<file path="src/rtl/ro_tdc_pkg.sv">
// Shared types and constants for the ring-oscillator TDC sequencer.
// Holds the state encoding, the gate-length table, the widths and small helpers.
package ro_tdc_pkg;
    localparam int CNT_W  = 16;
    localparam int NCH    = 4;
    localparam int CH_W   = 2;
    localparam int GCNT_W = 13;

    typedef enum logic [2:0] {
        IDLE,
        SELECT,
        SETTLE,
        GATE,
        CAPTURE,
        NEXT
    } state_t;

    localparam logic [GCNT_W-1:0] GATE_LEN [4] = '{13'd64, 13'd256, 13'd1024, 13'd4096};

    function automatic logic [GCNT_W-1:0] gate_load(input logic [1:0] sel);
        return GATE_LEN[sel] - GCNT_W'(1);
    endfunction

    function automatic logic [CH_W-1:0] lowest_ch(input logic [NCH-1:0] m);
        logic [CH_W-1:0] idx;
        idx = '0;
        for (int i = NCH - 1; i >= 0; i--) begin
            if (m[i]) idx = CH_W'(i);
        end
        return idx;
    endfunction
endpackage

</file>
<file path="src/rtl/ro_tdc_resbank.sv">
// Per-channel result registers with valid/ovf flags and a combinational byte readback.
// Writes land one cycle after wr; readback has no latency and no flow control.
module ro_tdc_resbank
    import ro_tdc_pkg::*;
(
    input  logic             clk,
    input  logic             rst_n,
    input  logic             clr,
    input  logic [CH_W-1:0]  clr_ch,
    input  logic             wr,
    input  logic [CH_W-1:0]  wr_ch,
    input  logic [CNT_W-1:0] wr_data,
    input  logic             wr_ovf,
    input  logic [CH_W-1:0]  rd_chan,
    input  logic             rd_hi,
    output logic [7:0]       rd_data,
    output logic [NCH-1:0]   valid,
    output logic [NCH-1:0]   ovf
);
    logic [CNT_W-1:0] res [NCH];

    always_ff @(posedge clk or negedge rst_n) begin
        if (!rst_n) begin
            for (int i = 0; i < NCH; i++) res[i] <= '0;
            valid <= '0;
            ovf   <= '0;
        end else begin
            if (clr) valid[clr_ch] <= 1'b0;
            if (wr) begin
                res[wr_ch]   <= wr_data;
                ovf[wr_ch]   <= wr_ovf;
                valid[wr_ch] <= 1'b1;
            end
        end
    end

    // Stale data stays readable while valid is low; only the flag tells it apart.
    assign rd_data = rd_hi ? res[rd_chan][15:8] : res[rd_chan][7:0];
endmodule

</file>
<file path="src/rtl/ro_tdc_sequencer.sv">
// Sweeps the masked RO channels: select, settle, gate the TDC counter, capture the count.
// Per channel 1+SETTLE_CYC+gate+CAP_LAT cycles plus one NEXT cycle; abort wins over everything.
module ro_tdc_sequencer
    import ro_tdc_pkg::*;
#(
    parameter int SETTLE_CYC = 16,
    parameter int CAP_LAT    = 2
) (
    input  logic             clk,
    input  logic             rst_n,
    input  logic             start,
    input  logic             abort,
    input  logic [NCH-1:0]   chan_mask,
    input  logic [1:0]       gate_sel,
    input  logic             cont,
    input  logic [CNT_W-1:0] ro_count,
    input  logic             ro_ovf,
    output logic [CH_W-1:0]  ro_sel,
    output logic             ro_en,
    output logic             cnt_clr,
    output logic             cnt_gate,
    output logic             busy,
    output logic             done,
    input  logic [CH_W-1:0]  rd_chan,
    input  logic             rd_hi,
    output logic [7:0]       rd_data,
    output logic [NCH-1:0]   valid,
    output logic [NCH-1:0]   ovf
);
    state_t              state, state_n;
    logic [NCH-1:0]      sh_mask, visited, visited_n, rem;
    logic [1:0]          sh_gate;
    logic                sh_cont, load_sh;
    logic [CH_W-1:0]     sel_q, sel_n;
    logic [GCNT_W-1:0]   tmr, tmr_n;
    logic                cap_wr, vld_clr;

    always_ff @(posedge clk or negedge rst_n) begin
        if (!rst_n) begin
            state   <= IDLE;
            sh_mask <= '0;
            sh_gate <= '0;
            sh_cont <= 1'b0;
            visited <= '0;
            sel_q   <= '0;
            tmr     <= '0;
        end else begin
            state   <= state_n;
            visited <= visited_n;
            sel_q   <= sel_n;
            tmr     <= tmr_n;
            if (load_sh) begin
                sh_mask <= chan_mask;
                sh_gate <= gate_sel;
                sh_cont <= cont;
            end
        end
    end

    assign rem = sh_mask & ~visited;

    always_comb begin
        state_n   = state;
        visited_n = visited;
        sel_n     = sel_q;
        tmr_n     = tmr;
        load_sh   = 1'b0;
        done      = 1'b0;
        cap_wr    = 1'b0;
        vld_clr   = 1'b0;
        case (state)
            IDLE: begin
                if (start) begin
                    load_sh   = 1'b1;
                    visited_n = '0;
                    state_n   = NEXT;
                end
            end
            NEXT: begin
                if (rem != '0) begin
                    sel_n   = lowest_ch(rem);
                    state_n = SELECT;
                end else begin
                    done      = 1'b1;
                    visited_n = '0;
                    // Continuous mode restarts straight into the first channel so every
                    // sweep, first or repeated, has the same length.
                    if (sh_cont && sh_mask != '0) begin
                        sel_n   = lowest_ch(sh_mask);
                        state_n = SELECT;
                    end else if (sh_cont) begin
                        state_n = NEXT;
                    end else begin
                        state_n = IDLE;
                    end
                end
            end
            SELECT: begin
                vld_clr = 1'b1;
                tmr_n   = GCNT_W'(SETTLE_CYC - 1);
                state_n = SETTLE;
            end
            SETTLE: begin
                if (tmr == '0) begin
                    tmr_n   = gate_load(sh_gate);
                    state_n = GATE;
                end else begin
                    tmr_n = tmr - GCNT_W'(1);
                end
            end
            GATE: begin
                if (tmr == '0) begin
                    tmr_n   = GCNT_W'(CAP_LAT - 1);
                    state_n = CAPTURE;
                end else begin
                    tmr_n = tmr - GCNT_W'(1);
                end
            end
            CAPTURE: begin
                if (tmr == '0) begin
                    cap_wr    = 1'b1;
                    visited_n = visited | (NCH'(1) << sel_q);
                    state_n   = NEXT;
                end else begin
                    tmr_n = tmr - GCNT_W'(1);
                end
            end
            default: state_n = IDLE;
        endcase

        if (abort) begin
            state_n   = IDLE;
            load_sh   = 1'b0;
            done      = 1'b0;
            cap_wr    = 1'b0;
            visited_n = visited;
            sel_n     = sel_q;
        end
    end

    assign ro_sel   = sel_q;
    assign busy     = (state != IDLE);
    assign ro_en    = (state == SELECT) || (state == SETTLE) || (state == GATE) || (state == CAPTURE);
    assign cnt_clr  = (state == SELECT);
    assign cnt_gate = (state == GATE);

    ro_tdc_resbank u_resbank (
        .clk     (clk),
        .rst_n   (rst_n),
        .clr     (vld_clr),
        .clr_ch  (sel_q),
        .wr      (cap_wr),
        .wr_ch   (sel_q),
        .wr_data (ro_count),
        .wr_ovf  (ro_ovf),
        .rd_chan (rd_chan),
        .rd_hi   (rd_hi),
        .rd_data (rd_data),
        .valid   (valid),
        .ovf     (ovf)
    );
endmodule

</file>
<file path="config.mk">
export PLATFORM = asap7
export DESIGN_NAME = ro_tdc_sequencer
export DESIGN_NICKNAME = d
export VERILOG_FILES = /design/src/rtl/ro_tdc_pkg.sv /design/src/rtl/ro_tdc_resbank.sv /design/src/rtl/ro_tdc_sequencer.sv
export SDC_FILE = /design/constraint.sdc
export NUM_CORES = 1
export LEC_CHECK = 0
export BUFFER_PORTS_ARGS = -buffer_cell BUFx3_ASAP7_75t_R
export CORE_UTILIZATION = 55
export CORNER = TC
export CTS_CLUSTER_DIAMETER = 25
export DETAILED_ROUTE_END_ITERATION = 8
export PLACE_DENSITY_LB_ADDON = 0.05
export SLEW_MARGIN = 30
export SYNTH_ARGS = -nofsm -noshare
export SYNTH_HDL_FRONTEND = slang
export SYNTH_HIERARCHICAL = 1
export SYNTH_MINIMUM_KEEP_SIZE = 0
export SYNTH_SLANG_ARGS = --single-unit
export TNS_END_PERCENT = 50
</file>
<file path="constraint.sdc">
# times in ps, capacitances in fF
create_clock -name clk -period 690 [get_ports clk]
set_clock_uncertainty 20 [all_clocks]
set_input_delay 0 -clock clk [delete_from_list [all_inputs] [get_ports clk]]
set_output_delay 0 -clock clk [all_outputs]
set_load 5 [all_outputs]
</file>
==> results of run 1 <==
## metal layers
layer  GRT usage [%]  vias up  share of wire (%)  routed length, um
M1                 -     2369                  -                  -
M2              22.9     3494                 35                587
M3              22.8      389                 53                890
M4              2.39       51                9.9                167
M5              3.46        0                2.9                 50
M6                 0        0                  0                  0
M7                 0        -                  0                  0
## per-stage QoR
stage / instances / power (W) / hold slack (ps) / setup slack [ps]
4_1_cts: 930 / 0.000746 / 0.137 / 213
3_3_place_gp: 783 / 0.000616 / -1.07 / 241
2_1_floorplan: 666 / 0.000572 / -41.2 / 329
5_1_grt: 935 / 0.000775 / 0.413 / 198
6_report: 935 / 0.000750 / 2.94 / 206
3_5_place_dp: 783 / 0.000621 / -0.816 / 233
## layout make-up
type                            instances  area [sq um]
Fill cell                             759          41.7
Inverter                               75          3.30
Tie cell                              101          4.42
Clock buffer                           14          1.75
Sequential cell                       101          38.3
Tap cell                               88          2.57
Timing Repair Buffer                  195          15.4
Multi-Input combinational cell        361          35.7
## cells in the final DEF (no fill, tap or decap), types with 3 or more instances in the layout
cell type    count
AO21x1          96
NOR2x1          60
INVx1           74
AND4x1           3
TIEHIx1        101
OR3x1            4
BUFx4            9
OA211x2         35
AND3x1          20
NAND2x1         44
OR2x2            4
AND4x2           3
AO32x1           7
DFFASRHQNx1    101
BUFx3           57
OAI21x1         11
OR4x1           10
OA21x2          11
BUFx2          137
AOI22x1          7
AND2x2          25
## state kept, by name (all words and copies together) (netlist names)
register and count:
u_resbank/ovf 4, state 3, u_resbank/res 64, ro_sel 2
sh_mask 4, u_resbank/valid 4, sh_cont 1, tmr 13
visited 4, sh_gate 2
## worst max-delay path, stage by stage, from the launching register on
cell and delay, ps:
DFFASRHQNx1 83, AND3x2 46, AND4x2 61, AND5x2 57, AND3x1 81, BUFx3 60, NOR2x1 18, AO21x1 24
BUFx2 19
## where the power goes
| part | total [W] | internal (W) | switching [W] | leakage (nW) |
|---|---|---|---|---|
| clock network | 0.0000999 | 0.0000468 | 0.0000531 | 2.23 |
| logic | 0.000353 | 0.000173 | 0.000180 | 57.2 |
| registers | 0.000297 | 0.000239 | 0.0000577 | 18.1 |
| total | 0.000750 | 0.000459 | 0.000291 | 77.5 |
## logic make-up (layout without fill, tap and decap cells)
| family | after synthesis | count (layout) | synth area share [%] |
|---|---|---|---|
| AO/OA/AOI/OAI | 177 | 177 | 22.9 |
| flip-flops | 101 | 101 | 47.5 |
| other | 2 | 101 | 0.108 |
| buffers and inverters | 103 | 284 | 8.15 |
| XOR/XNOR | 2 | 2 | 0.398 |
| AND/OR/NAND/NOR | 182 | 182 | 21.0 |
## worst min path at each step
stage	start	end	slack, ps	cells past startpoint
floorplan	rst_n	ro_sel[0]	-41	0
global placement	abort	state[2]	-1	2
detailed placement	abort	state[2]	-0.8	2
CTS	rst_n	u_resbank/res[59]	0.1	5
global route	ro_count[8]	u_resbank/res[8]	0.4	6
finish	ro_count[11]	u_resbank/res[59]	3	6
==> reports/metrics.cfg, run 1 <==
[setup_path]
r2r-end = u_resbank/res[10]
reg2regPathDepth = 8
r2r_start = tmr[1]
worstPathArrival_ps = 526
worstPathRequired_ps = 732
crit_type = reg -> reg
end_kind = flip-flop
startpoint = tmr[1]
start_kind = flip-flop
path_max_fanout = 18
rrSetupSlack_ps = 206
crit_end = u_resbank/res[10]

[clock_tree]
cts_resized = 0
numClockSinks = 101
root_buffer = BUFx4
ctsHtreeMaxLevel = 3
postCtsSetupBuffers = 0
clock_latency_ps = 65
ctsHoldBuffers = 133
clk_pin_slew_ps = 28
cts_tree = done
cts-buffers-inserted = 9
cts_buffer_depth = 2

[logic_synthesis]
ys_seq_area_share_pct = 47.5
synthFlopType = DFFASRHQNx1
avgSynthCellArea_sq_um = 0.142
synth_top_cell_by_area = DFFASRHQNx1
synthTopCellsByArea = DFFASRHQNx1, AO21x1, NOR2x1, OA211x2, NAND2x1
synth_top_area_share_pct = 47.5
synth_most_common_cell = DFFASRHQNx1
ys_types = 39
synth_commonest_cells = DFFASRHQNx1, AO21x1, INVx1
ys_ff_latch = 101
syn_inst = 567
syn_area_sq_um = 80.6
yosys_warnings = 33
async_reset_ff_share_pct = 100

[die]
ioPinCount = 54
start_util_pct = 56.4
die_w_um = 14.1
die_y_um = 14.1
dieArea_sq_um = 199
rows = 44
core_sq_um = 143

[route]
initialDrtViolationCount = 148
ant_nets = 0
vias = 6303
vias_per_cell = 6.74
dr.pass1.iters = 4
routed_wl_um = 1700
wire_per_inst_um = 1.81
drc_errors = 0

[global_routing]
grt_pass1_wl_um = 2720
grt_use_total_pct = 10.6
grt_start_max_net_pins = 65
grt.overflow.total = 0
grt_pass1_vias = 5822

[flow_run]
drv_cap = 0

[finish]
antenna_cells = 0
final_nets = 875
drive_above_1_share_pct = 35.1
stdcell_area_sq_um = 101
post-route-util_pct = 70.9
area_delta_synth_final_pct = 25.7

[sta]
fin_crit_ps = 484
setup_viol = 0
maxSlewHeadroom_pct = 36.0
drv_slew = 0
tns_ps = 0
worst-slew-pin-transition_ps = 205
rsz0062_at_grt = false
timing.final.crit_share_pct = 70.1
fmaxAchievable_mhz = 2070
finalHoldViolations = 0

[power]
power.density_nw_per_um2 = 7390
peakVddDrop_uv = 2010
p_leak_nw = 77.5

[placement]
gp_congestion = 0.578
port_buffers = 53
dp_hpwl_um = 1070
dpl_cell_area_sq_um = 89.2

[status]
status = finished clean

[worst_hold_path]
min_path_type = in -> reg

Power figures use the tool's default switching activity.
==> run 2, diff against run 1 <==
==> constraint.sdc (replaced) <==
# times in ps, capacitances in fF
create_clock -name clk -period 478 [get_ports clk]
set_clock_uncertainty 20 [all_clocks]
set_input_delay 0 -clock clk [delete_from_list [all_inputs] [get_ports clk]]
set_output_delay 0 -clock clk [all_outputs]
set_load 5 [all_outputs]
==> reports/metrics.cfg, run 2 (synthesized netlist as in run 1, its figures left out) <==
[status]
status = finished clean

[sta]
drv_slew = 0
finalHoldViolations = 0
fmaxAchievable_mhz = 2330
rsz0062_at_grt = false
timing.final.crit_share_pct = 89.6
setup_viol = 0
tns_ps = 0
maxSlewHeadroom_pct = 31.3
fin_crit_ps = 428
worst-slew-pin-transition_ps = 220

[power]
p_switching_w = 0.000432
power_frac_comb_pct = 48.3
p_int_w = 0.000653
p_leak_nw = 79.5
power.density_nw_per_um2 = 10500
p_clk_share_pct = 12.6
switching_share_pct = 39.8
seq_power_share_pct = 39.0
peakVddDrop_uv = 2490

[finish]
mostFrequentLayoutCell = BUFx2
top_register = u_resbank/res
antenna_cells = 0
area_delta_synth_final_pct = 27.7
drive_above_1_share_pct = 36.6
reg_top3 = u_resbank/res: 64 flops, tmr: 13 flops
mostFrequentLayoutCells = BUFx2, DFFASRHQNx1, TIEHIx1, AO21x1, INVx1
stdcell_area_sq_um = 103
largest_reg_flops = 64
final_nets = 894

[clock_tree]
cts_buffer_depth = 2
clock_latency_ps = 67
numClockSinks = 101
cts_tree = done
clk_pin_slew_ps = 29
postCtsSetupBuffers = 0
root_buffer = BUFx4
cts_resized = 0
ctsHtreeMaxLevel = 3
cts-buffers-inserted = 9

[die]
die_w_um = 14.1
core_sq_um = 143
dieArea_sq_um = 199
ioPinCount = 54
start_util_pct = 56.4
rows = 44
die_y_um = 14.1

[route]
dr.pass1.iters = 4
routed_wl_um = 1710
wl_m4_um = 135
vias = 6406
vias_per_cell = 6.70
wl_m2_um = 615
wire_per_inst_um = 1.79
ant_nets = 0
dr_wl_m3_um = 924
initialDrtViolationCount = 170
drc_errors = 0

[setup_path]
worstPathArrival_ps = 459
crit_type = reg -> reg
worstPathRequired_ps = 509
start_kind = flip-flop
end_kind = flip-flop
path_max_fanout = 32

[flow_run]
drv_cap = 0

[global_routing]
grt-busiest-layer = M2
use_m3_pct = 23.4
grt_pass1_wl_um = 2750
grt_use_total_pct = 10.7
grt_start_max_net_pins = 65
m4_usage_pct = 2.47
grt_util_m2_pct = 23.6
grt_pass1_vias = 5826
grt.overflow.total = 0

[worst_hold_path]
min_path_type = in -> reg

[placement]
gp_congestion = 0.559
port_buffers = 53
dp_hpwl_um = 1120
dpl_cell_area_sq_um = 90.3

==> run 2: worst max-delay path, stage by stage, from the launching register on <==
cell and delay, ps:
DFFASRHQNx1 84, AND3x2 47, AND4x2 61, AND5x2 57, AND3x1 32, BUFx6f 35
INVx1 31, NAND2x1 18, OA21x2 24
==> run 2: power groups by stage <==
stage	clock, W	combinational [W]	sequential, W
after CTS	0.000139	0.000518	0.000423
after detailed placement	0	0.000470	0.000431
after global routing	0.000146	0.000547	0.000429
after global placement	0	0.000463	0.000429
final	0.000137	0.000525	0.000424
after floorplan	0	0.000408	0.000417
==> run 2: worst paths after layout <==
check	depth (start not counted)	from	slack, ps	to
setup / recovery	8	tmr[1]	50	u_resbank/res[0]
hold / removal	6	ro_count[14]	3	u_resbank/res[14]
setup reg to reg	8	tmr[1]	50	u_resbank/res[0]
hold reg to reg	1	u_resbank/valid[3]	37	u_resbank/valid[3]
max in group asynchronous	9	rst_n	297	u_resbank/res[36]
min in group asynchronous	7	rst_n	13	u_resbank/res[17]
==> run 2: layout make-up <==
| type | instances | area [sq um] |
|---|---|---|
| tie | 101 | 4.42 |
| multi-input combinational | 361 | 35.7 |
| clock inverter | 4 | 0.379 |
| clock buffer | 12 | 1.27 |
| inverter | 75 | 3.30 |
| sequential | 101 | 38.3 |
| tap | 88 | 2.57 |
| fill | 756 | 40.1 |
| timing repair buffer | 214 | 17.0 |
==> run 2: routing by layer <==
layer / vias to the layer above / part of all wire [%]
M6: 0 / 0
M2: 3580 / 36
M1: 2409 / -
M7: - / 0
M3: 366 / 54
M4: 51 / 7.9
M5: 0 / 2.0
==> run 2: timing repair <==
action,4_1_cts,5_1_grt
hold buffers,141,10
endpoints found under the setup margin,0,0
endpoints found under the hold margin,185,14
==> run 2: metrics by stage <==
step / setup WS [ps] / std cells / util (%) / power [W] / hold slack [ps]
global route: 40.1 / 956 / 72.0 / 0.00112 / 0.154
floorplan: 117 / 666 / - / 0.000825 / -41.2
detailed placement: 59.8 / 789 / 63.1 / 0.000901 / -11.6
global placement: 66.8 / 787 / 62.7 / 0.000892 / -1.04
CTS: 53.7 / 946 / 71.5 / 0.00108 / 0.00649
finish: 49.5 / 956 / 72.0 / 0.00109 / 3.26
